**src/rtl/fft_butterfly_stage.sv**
```systemverilog
// Radix-2 DIT butterfly: (a +/- b*w)/2 with Q1.FRAC_BITS twiddle, 3-stage pipeline,
// a delayed write strobe for the pair register, and a per-stage butterfly counter.
module fft_butterfly_stage #(
   parameter int WORD_SIZE      = 16,
   parameter int FRAC_BITS      = 14,
   parameter int BFLY_PER_STAGE = 8
) (
   input  logic                        clk,
   input  logic                        rst_n,
   input  logic                        in_valid,
   output logic                        in_ready,
   input  logic signed [WORD_SIZE-1:0] in0_re,
   input  logic signed [WORD_SIZE-1:0] in0_im,
   input  logic signed [WORD_SIZE-1:0] in1_re,
   input  logic signed [WORD_SIZE-1:0] in1_im,
   input  logic signed [WORD_SIZE-1:0] tw_re,
   input  logic signed [WORD_SIZE-1:0] tw_im,
   output logic signed [WORD_SIZE-1:0] out0_re,
   output logic signed [WORD_SIZE-1:0] out0_im,
   output logic signed [WORD_SIZE-1:0] out1_re,
   output logic signed [WORD_SIZE-1:0] out1_im,
   output logic                        out_valid,
   output logic                        we,
   output logic                        stage_done
);

   localparam int PW = 2 * WORD_SIZE;
   localparam int SW = PW + 1;
   localparam int CW = (BFLY_PER_STAGE > 1) ? $clog2(BFLY_PER_STAGE) : 1;

   localparam logic signed [SW-1:0] RND  = SW'(2 ** (FRAC_BITS - 1));
   localparam logic signed [SW-1:0] SMAX = SW'(2 ** (WORD_SIZE - 1) - 1);
   localparam logic signed [SW-1:0] SMIN = -SW'(2 ** (WORD_SIZE - 1));
   localparam logic [CW-1:0]        CLAST = CW'(BFLY_PER_STAGE - 1);

   function automatic logic signed [WORD_SIZE-1:0] satWord(input logic signed [SW-1:0] x);
      if (x > SMAX)
         satWord = SMAX[WORD_SIZE-1:0];
      else if (x < SMIN)
         satWord = SMIN[WORD_SIZE-1:0];
      else
         satWord = x[WORD_SIZE-1:0];
   endfunction

   logic w_accept;

   logic                 r_inReady;
   logic                 r_s1Valid;
   logic                 r_s2Valid;
   logic                 r_outValid;
   logic                 r_we;
   logic                 r_stageDone;
   logic [CW-1:0]        r_count;

   logic signed [WORD_SIZE-1:0] r_a1Re, r_a1Im;
   logic signed [PW-1:0]        r_pr, r_pi, r_qr, r_qi;
   logic signed [WORD_SIZE-1:0] r_a2Re, r_a2Im;
   logic signed [WORD_SIZE-1:0] r_bwRe, r_bwIm;
   logic signed [WORD_SIZE-1:0] r_out0Re, r_out0Im, r_out1Re, r_out1Im;

   logic signed [PW-1:0] w_bReExt, w_bImExt, w_wReExt, w_wImExt;
   logic signed [SW-1:0] w_bwRe, w_bwIm, w_bwReSh, w_bwImSh;
   logic signed [WORD_SIZE:0] w_sum0Re, w_sum0Im, w_dif1Re, w_dif1Im;

   assign w_accept = in_valid && r_inReady;

   assign w_bReExt = {{WORD_SIZE{in1_re[WORD_SIZE-1]}}, in1_re};
   assign w_bImExt = {{WORD_SIZE{in1_im[WORD_SIZE-1]}}, in1_im};
   assign w_wReExt = {{WORD_SIZE{tw_re[WORD_SIZE-1]}}, tw_re};
   assign w_wImExt = {{WORD_SIZE{tw_im[WORD_SIZE-1]}}, tw_im};

   // Round half-up before the arithmetic shift, then clamp into one word.
   assign w_bwRe   = {r_pr[PW-1], r_pr} - {r_pi[PW-1], r_pi};
   assign w_bwIm   = {r_qr[PW-1], r_qr} + {r_qi[PW-1], r_qi};
   assign w_bwReSh = (w_bwRe + RND) >>> FRAC_BITS;
   assign w_bwImSh = (w_bwIm + RND) >>> FRAC_BITS;

   // One extra bit keeps the sum exact; dropping its LSB is the truncating halve.
   assign w_sum0Re = {r_a2Re[WORD_SIZE-1], r_a2Re} + {r_bwRe[WORD_SIZE-1], r_bwRe};
   assign w_sum0Im = {r_a2Im[WORD_SIZE-1], r_a2Im} + {r_bwIm[WORD_SIZE-1], r_bwIm};
   assign w_dif1Re = {r_a2Re[WORD_SIZE-1], r_a2Re} - {r_bwRe[WORD_SIZE-1], r_bwRe};
   assign w_dif1Im = {r_a2Im[WORD_SIZE-1], r_a2Im} - {r_bwIm[WORD_SIZE-1], r_bwIm};

   // Control path: ready drops for one cycle after every accept so 'we' always toggles low.
   always_ff @(posedge clk or negedge rst_n) begin
      if (!rst_n) begin
         r_inReady   <= 1'b1;
         r_s1Valid   <= 1'b0;
         r_s2Valid   <= 1'b0;
         r_outValid  <= 1'b0;
         r_we        <= 1'b0;
         r_stageDone <= 1'b0;
         r_count     <= '0;
      end else begin
         r_inReady   <= !w_accept;
         r_s1Valid   <= w_accept;
         r_s2Valid   <= r_s1Valid;
         r_outValid  <= r_s2Valid;
         r_we        <= r_outValid;
         r_stageDone <= r_outValid && (r_count == CLAST);
         if (r_outValid)
            r_count <= (r_count == CLAST) ? '0 : r_count + 1'b1;
      end
   end

   always_ff @(posedge clk or negedge rst_n) begin
      if (!rst_n) begin
         r_a1Re <= '0;
         r_a1Im <= '0;
         r_pr   <= '0;
         r_pi   <= '0;
         r_qr   <= '0;
         r_qi   <= '0;
      end else if (w_accept) begin
         r_a1Re <= in0_re;
         r_a1Im <= in0_im;
         r_pr   <= w_bReExt * w_wReExt;
         r_pi   <= w_bImExt * w_wImExt;
         r_qr   <= w_bReExt * w_wImExt;
         r_qi   <= w_bImExt * w_wReExt;
      end
   end

   always_ff @(posedge clk or negedge rst_n) begin
      if (!rst_n) begin
         r_a2Re <= '0;
         r_a2Im <= '0;
         r_bwRe <= '0;
         r_bwIm <= '0;
      end else if (r_s1Valid) begin
         r_a2Re <= r_a1Re;
         r_a2Im <= r_a1Im;
         r_bwRe <= satWord(w_bwReSh);
         r_bwIm <= satWord(w_bwImSh);
      end
   end

   always_ff @(posedge clk or negedge rst_n) begin
      if (!rst_n) begin
         r_out0Re <= '0;
         r_out0Im <= '0;
         r_out1Re <= '0;
         r_out1Im <= '0;
      end else if (r_s2Valid) begin
         r_out0Re <= w_sum0Re[WORD_SIZE:1];
         r_out0Im <= w_sum0Im[WORD_SIZE:1];
         r_out1Re <= w_dif1Re[WORD_SIZE:1];
         r_out1Im <= w_dif1Im[WORD_SIZE:1];
      end
   end

   assign in_ready   = r_inReady;
   assign out0_re    = r_out0Re;
   assign out0_im    = r_out0Im;
   assign out1_re    = r_out1Re;
   assign out1_im    = r_out1Im;
   assign out_valid  = r_outValid;
   assign we         = r_we;
   assign stage_done = r_stageDone;

endmodule

```
**config.mk**
```make
export PLATFORM = asap7
export DESIGN_NAME = fft_butterfly_stage
export DESIGN_NICKNAME = d
export VERILOG_FILES = /design/src/rtl/fft_butterfly_stage.sv
export SDC_FILE = /design/constraint.sdc
export NUM_CORES = 2
export LEC_CHECK = 0
export ABC_AREA = 1
export BUFFER_PORTS_ARGS = -buffer_cell BUFx2_ASAP7_75t_R
export CAP_MARGIN = 20
export CORE_ASPECT_RATIO = 1.4
export CORE_UTILIZATION = 70
export CORNER = TC
export CTS_CLUSTER_DIAMETER = 10
export CTS_CLUSTER_SIZE = 20
export DETAILED_ROUTE_END_ITERATION = 6
export GPL_TIMING_DRIVEN = 0
export PLACE_DENSITY = 0.9
export SETUP_SLACK_MARGIN = 10.0
export SLEW_MARGIN = 15
export SYNTH_ARGS = -nofsm -noshare
export SYNTH_HDL_FRONTEND = slang
export SYNTH_SLANG_ARGS = --single-unit
```
**constraint.sdc**
```tcl
# times in ps, capacitances in fF
create_clock -name clk -period 1645 [get_ports clk]
set_input_delay 164.5 -clock clk [delete_from_list [all_inputs] [get_ports clk]]
set_output_delay 164.5 -clock clk [all_outputs]
set_load 1 [all_outputs]
```
# [Word level (Yosys, flattened, before mapping)]
# Cells that the tools add are included.
# W data, S select, Z words.
[word_totals] regBits=297 inputBits=99 output_inout_bits=68 elab_cells=47
[op_classes] n_addsub=9 multipliers=4 n_lt_le_gt_ge=4 n_eq_ne=1 mux=5 reduce_logical=3
[ops] cell="$mul A16 B16 Y32" n=4
[ops] cell="$add A33 B15 Y33 const B" n=2
[ops] cell="$mux W16" n=4
[ops] cell="$gt A19 B16 Y1 const B" n=2
[ops] cell="$lt A19 B16 Y1 const B" n=2
[ops] cell="$add A16 B16 Y17" n=2
[ops] cell="$sub A16 B16 Y17" n=2
[ops] cell="$add A32 B32 Y33" n=1
[ops] cell="$sub A32 B32 Y33" n=1
[ops] cell="$add A3 B1 Y3 const B" n=1
[ops] cell="$eq A3 B3 Y1 const B" n=1
[ops] cell="$mux W3" n=1
[ops] cell="$logic_and A1 B1 Y1" n=2
[ops] cell="$logic_not A1 Y1" n=1

# [Depth between registers and ports, before layout]
[logic_depth] word_depth=5 ltp_mapped=32 depth_no_buf=29

# [Least setup slack after synthesis]
# Ideal clock, no wire load.
[synth_timing] path_type="input to register" start="in in1_im[3]" end="reg r_qi[26]" setup_time_ps=28.3 t_arrival_ps=991.8 slack_ps=624.9 cell_stages=32 n_path_buf=3 cell_sequence="BUFx2 > BUFx2 > BUFx2 > AND2x2 > FAx1 > INVx1 > XOR2x2 > AND3x1 > NOR2x1 > FAx1 > INVx1 > FAx1 > INVx1 > FAx1 > FAx1 > INVx1 > FAx1 > INVx1 > OA211x2 > AOI21x1 > AND3x1 > NOR2x1 > OR3x1 > NAND2x1 > AND3x1 > NOR2x1 > OAI21x1 > INVx1 > OAI21x1 > AOI21x1 > XOR2x2 > OAI21x1"
[synth_via] elab_chain_len=1
[synth_rtl] item="start, declared" line="15" text="input logic signed [WORD_SIZE-1:0] in1_im,"
[synth_rtl] item="$mul A16 B16 Y32" line="120" text="r_qi <= w_bImExt * w_wReExt;"
[synth_rtl] item="end signal, assigned" line="120"
[synth_rtl] item="end, declared" line="56" text="logic signed [PW-1:0] r_pr, r_pi, r_qr, r_qi;"
# No other way between the ends.
# A chain may end at the register's enable or synchronous reset.

# [Worst setup path in the final report]
[layout_timing] start="in in1_im[0]" end="reg r_qi[30]"
# The elaborated chain is that of the path after synthesis.

==> summary.txt <==
Root Driver = BUFx8
CTS max path bufs = 3
Finished Layout Cells = 8205
Total Die Area = 1330 um2
Total grt overflow = 0
Unrepaired setup endpoints after global routing = false
R2R Setup Slk = 910 ps
Critical Path RT = 1709 ps
FF-to-FF Start = r_a2Re[2]$_DFFE_PN0P_
GRT Util Overall = 19.3%
First-pass DRT Iterations = 7
Clock transition at path regs = 15 ps
Number of DRC markers in iteration 0 = 1634
Synth Flop Type = DFFASRHQNx1
Setup TNS Final = 0 ps
Synth area leaders = FAx1 (24%), DFFASRHQNx1 (14%), AND2x2 (11%)
Cts hold-fix bufs = 0
Initial core utilization = 70.6%
Top Family by Delay on Critical Path = adder cells
Number of synthesized register bits = 297
Unique masters post-synth = 41
Cells after DPL = 8185
Antenna-violating nets left = 0
Synth Instances = 7373
Final #Nets = 8886
Vias in the first global route = 58872
IO Pins = 167
Crit path time final = 1130 ps
Clk_skew = 8.42 ps
Placeable Area = 1180 um2
Post-DR vias/cell = 7.17
Cell area after synthesis = 831 um2
Crit start category = input pin
CP max FO = 10
Most frequent cells after synthesis = INVx1 (1835), AND2x2 (1053), FAx1 (958), NOR2x1 (714), XOR2x2 (570)
Mapped Avg Cell Area = 0.113 um2
Placer Congestion = 0.750
Ys async rst share = 100%
Final setup viols = 0
Post-CTS sizing = 0
Clock sink total = 297
Sequential area share after synthesis = 13.5%
Worst reg2reg path depth = 27
CTS tree = done
IO buf count = 137
Ys Warns = 1
Core Rows = 150
DRC Markers = 0
Result of the run = complete, no violations
Die Ht = 42.8 um
HP Start = out1_im[8]$_DFFE_PN0P_
DRT Wirelength = 21100 um
CTS H-tree depth = 1
Slowest cell delay on critical path = 96 ps
P&R area growth vs syn = 4.95%
Vias post-DR = 58866
Most frequent cell after synthesis = INVx1
Most common cell on crit path = FAx1
Diode count = 0
Hold path endpoint = out1_im[8]$_DFFE_PN0P_
Peak Freq = 0.885 GHz
Cts bufs inserted = 18
Yosys top cell area share = 23.5%
Die X-Extent = 31.1 um
Arr. time, crit path = 1194 ps
Share of cells above drive strength 1 = 29.9%
Worst Path Buf+Inv = 8
Critical-path top delay cell = FAx1
WL/cell = 2.57 um
Setup crit end kind = flip-flop
Post-DP HPWL = 18600 um
Slew Limit Fails = 0
Hold Crit Depth = 1
Setup bufs post-CTS = 0
Final hold vios = 0
Area leader, netlist = FAx1
Rel. slew slack = 43.9%
FF-to-FF End = out0_re[14]$_DFFE_PN0P_
Hold crit path type = reg -> reg
Largest net degree at the start of global routing = 84
Crit Path Class = in -> reg
Max cap viols = 0
Worst skew pair latency = 90 ps
Measured slew at the worst slew-check pin = 180 ps
First-pass GRT wire length = 31800 um
Fin crit share = 68.7%
## routing by layer
layer,vias up,wire length [um],global-route usage [%]
M7,-,222,1.61
M6,49,53,0.0561
M5,86,2290,12.2
M4,1038,3480,6.67
M3,5292,10800,41.4
M2,32537,4260,33.3
M1,19864,-,-
## worst reg2reg max path: cells and delay by family (launching register included)
| kind | cells | stage delay (ps) |
|---|---|---|
| adders and majority gates | 12 | 313 |
| AOI/OAI and AO/OA | 3 | 54 |
| xor gates and xnor gates | 2 | 83 |
| buffers and inverters | 10 | 182 |
| DFF | 1 | 86 |
## sequential cells by signal (all words and copies together), names as in the netlist, 16 cells and up
signal and flops:
out1_re 16, r_a2Re 16, out0_im 16, r_bwRe 16, out1_im 16, r_a1Im 16, r_a1Re 16, r_qr 32
r_qi 32, r_pi 32, r_a2Im 16, out0_re 16, r_bwIm 16, r_pr 32
## logic make-up (layout without fill, tap and decap cells)
logic type | Yosys count | after routing | share of synthesized area (%)
flops | 297 | 297 | 13.5
simple gates | 2318 | 2318 | 24.7
fa+ha+maj | 983 | 983 | 23.9
compound gates | 909 | 909 | 11.3
buf+inv | 2137 | 2297 | 12.4
other cells | 1 | 297 | 0.00526
xor+xnor | 728 | 728 | 14.1
## worst max-delay path by stage
stage	start	end	slack, ps	depth (start not counted)
after detailed placement	in1_im[0]	r_qi[30]$_DFFE_PN0P_	462	30
final	in1_im[0]	r_qi[30]$_DFFE_PN0P_	515	30
after global placement	in1_im[0]	r_qi[30]$_DFFE_PN0P_	475	30
after CTS	in1_im[0]	r_qi[30]$_DFFE_PN0P_	557	30
after global routing	in1_im[0]	r_qi[26]$_DFFE_PN0P_	506	31
after floorplan	in1_im[3]	r_qi[26]$_DFFE_PN0P_	625	32
## area by class of cell
cell class | count | area [um2]
Tie cell | 297 | 13.0
Clock buffer | 20 | 5.86
Fill cell | 5257 | 304
Inverter | 1840 | 80.6
Timing Repair Buffer | 140 | 11.4
Multi-Input combinational cell | 4938 | 615
Buffer | 297 | 22.6
Tap cell | 376 | 11.0
Sequential cell | 297 | 113
## metrics by stage
| stage | cell area, um2 | hold slack, ps | setup slack (ps) | utilization [%] |
|---|---|---|---|---|
| 3_5_place_dp | 866 | 57.0 | 462 | 73.6 |
| 2_1_floorplan | 844 | 54.8 | 625 | - |
| 3_3_place_gp | 865 | 57.0 | 475 | 73.5 |
| 5_1_grt | 872 | 59.1 | 506 | 74.1 |
| 6_report | 872 | 57.4 | 515 | 74.1 |
| 4_1_cts | 872 | 57.1 | 557 | 74.1 |
## cells in the final DEF, fill, tap and decap left out, types with 6 or more instances in the layout
master and instances:
AOI22x1 15, BUFx2 410, NAND3x1 9, BUFx3 10, INVx1 1835, TIEHIx1 297
AO21x1 461, NOR2x1 714, AOI21x1 153, OAI22x1 13, AOI221x1 8, AO32x1 23
AND2x2 1053, XOR2x1 17, FAx1 958, BUFx16f 16, NOR2x2 7, OAI21x1 154
NAND2x1 377, AND3x1 85, OA211x2 6, DFFASRHQNx1 297, OR2x2 20, NOR3x1 6
NAND2x2 7, AO221x1 12, MAJx2 25, XNOR2x1 9, OA21x2 47, AO22x1 6
BUFx6f 9, XOR2x2 570, XNOR2x2 132, OR3x1 34
Power is left out: the tool's default activity adds up to more than one toggle a clock period on the data nets, which glitch-free logic cannot reach.
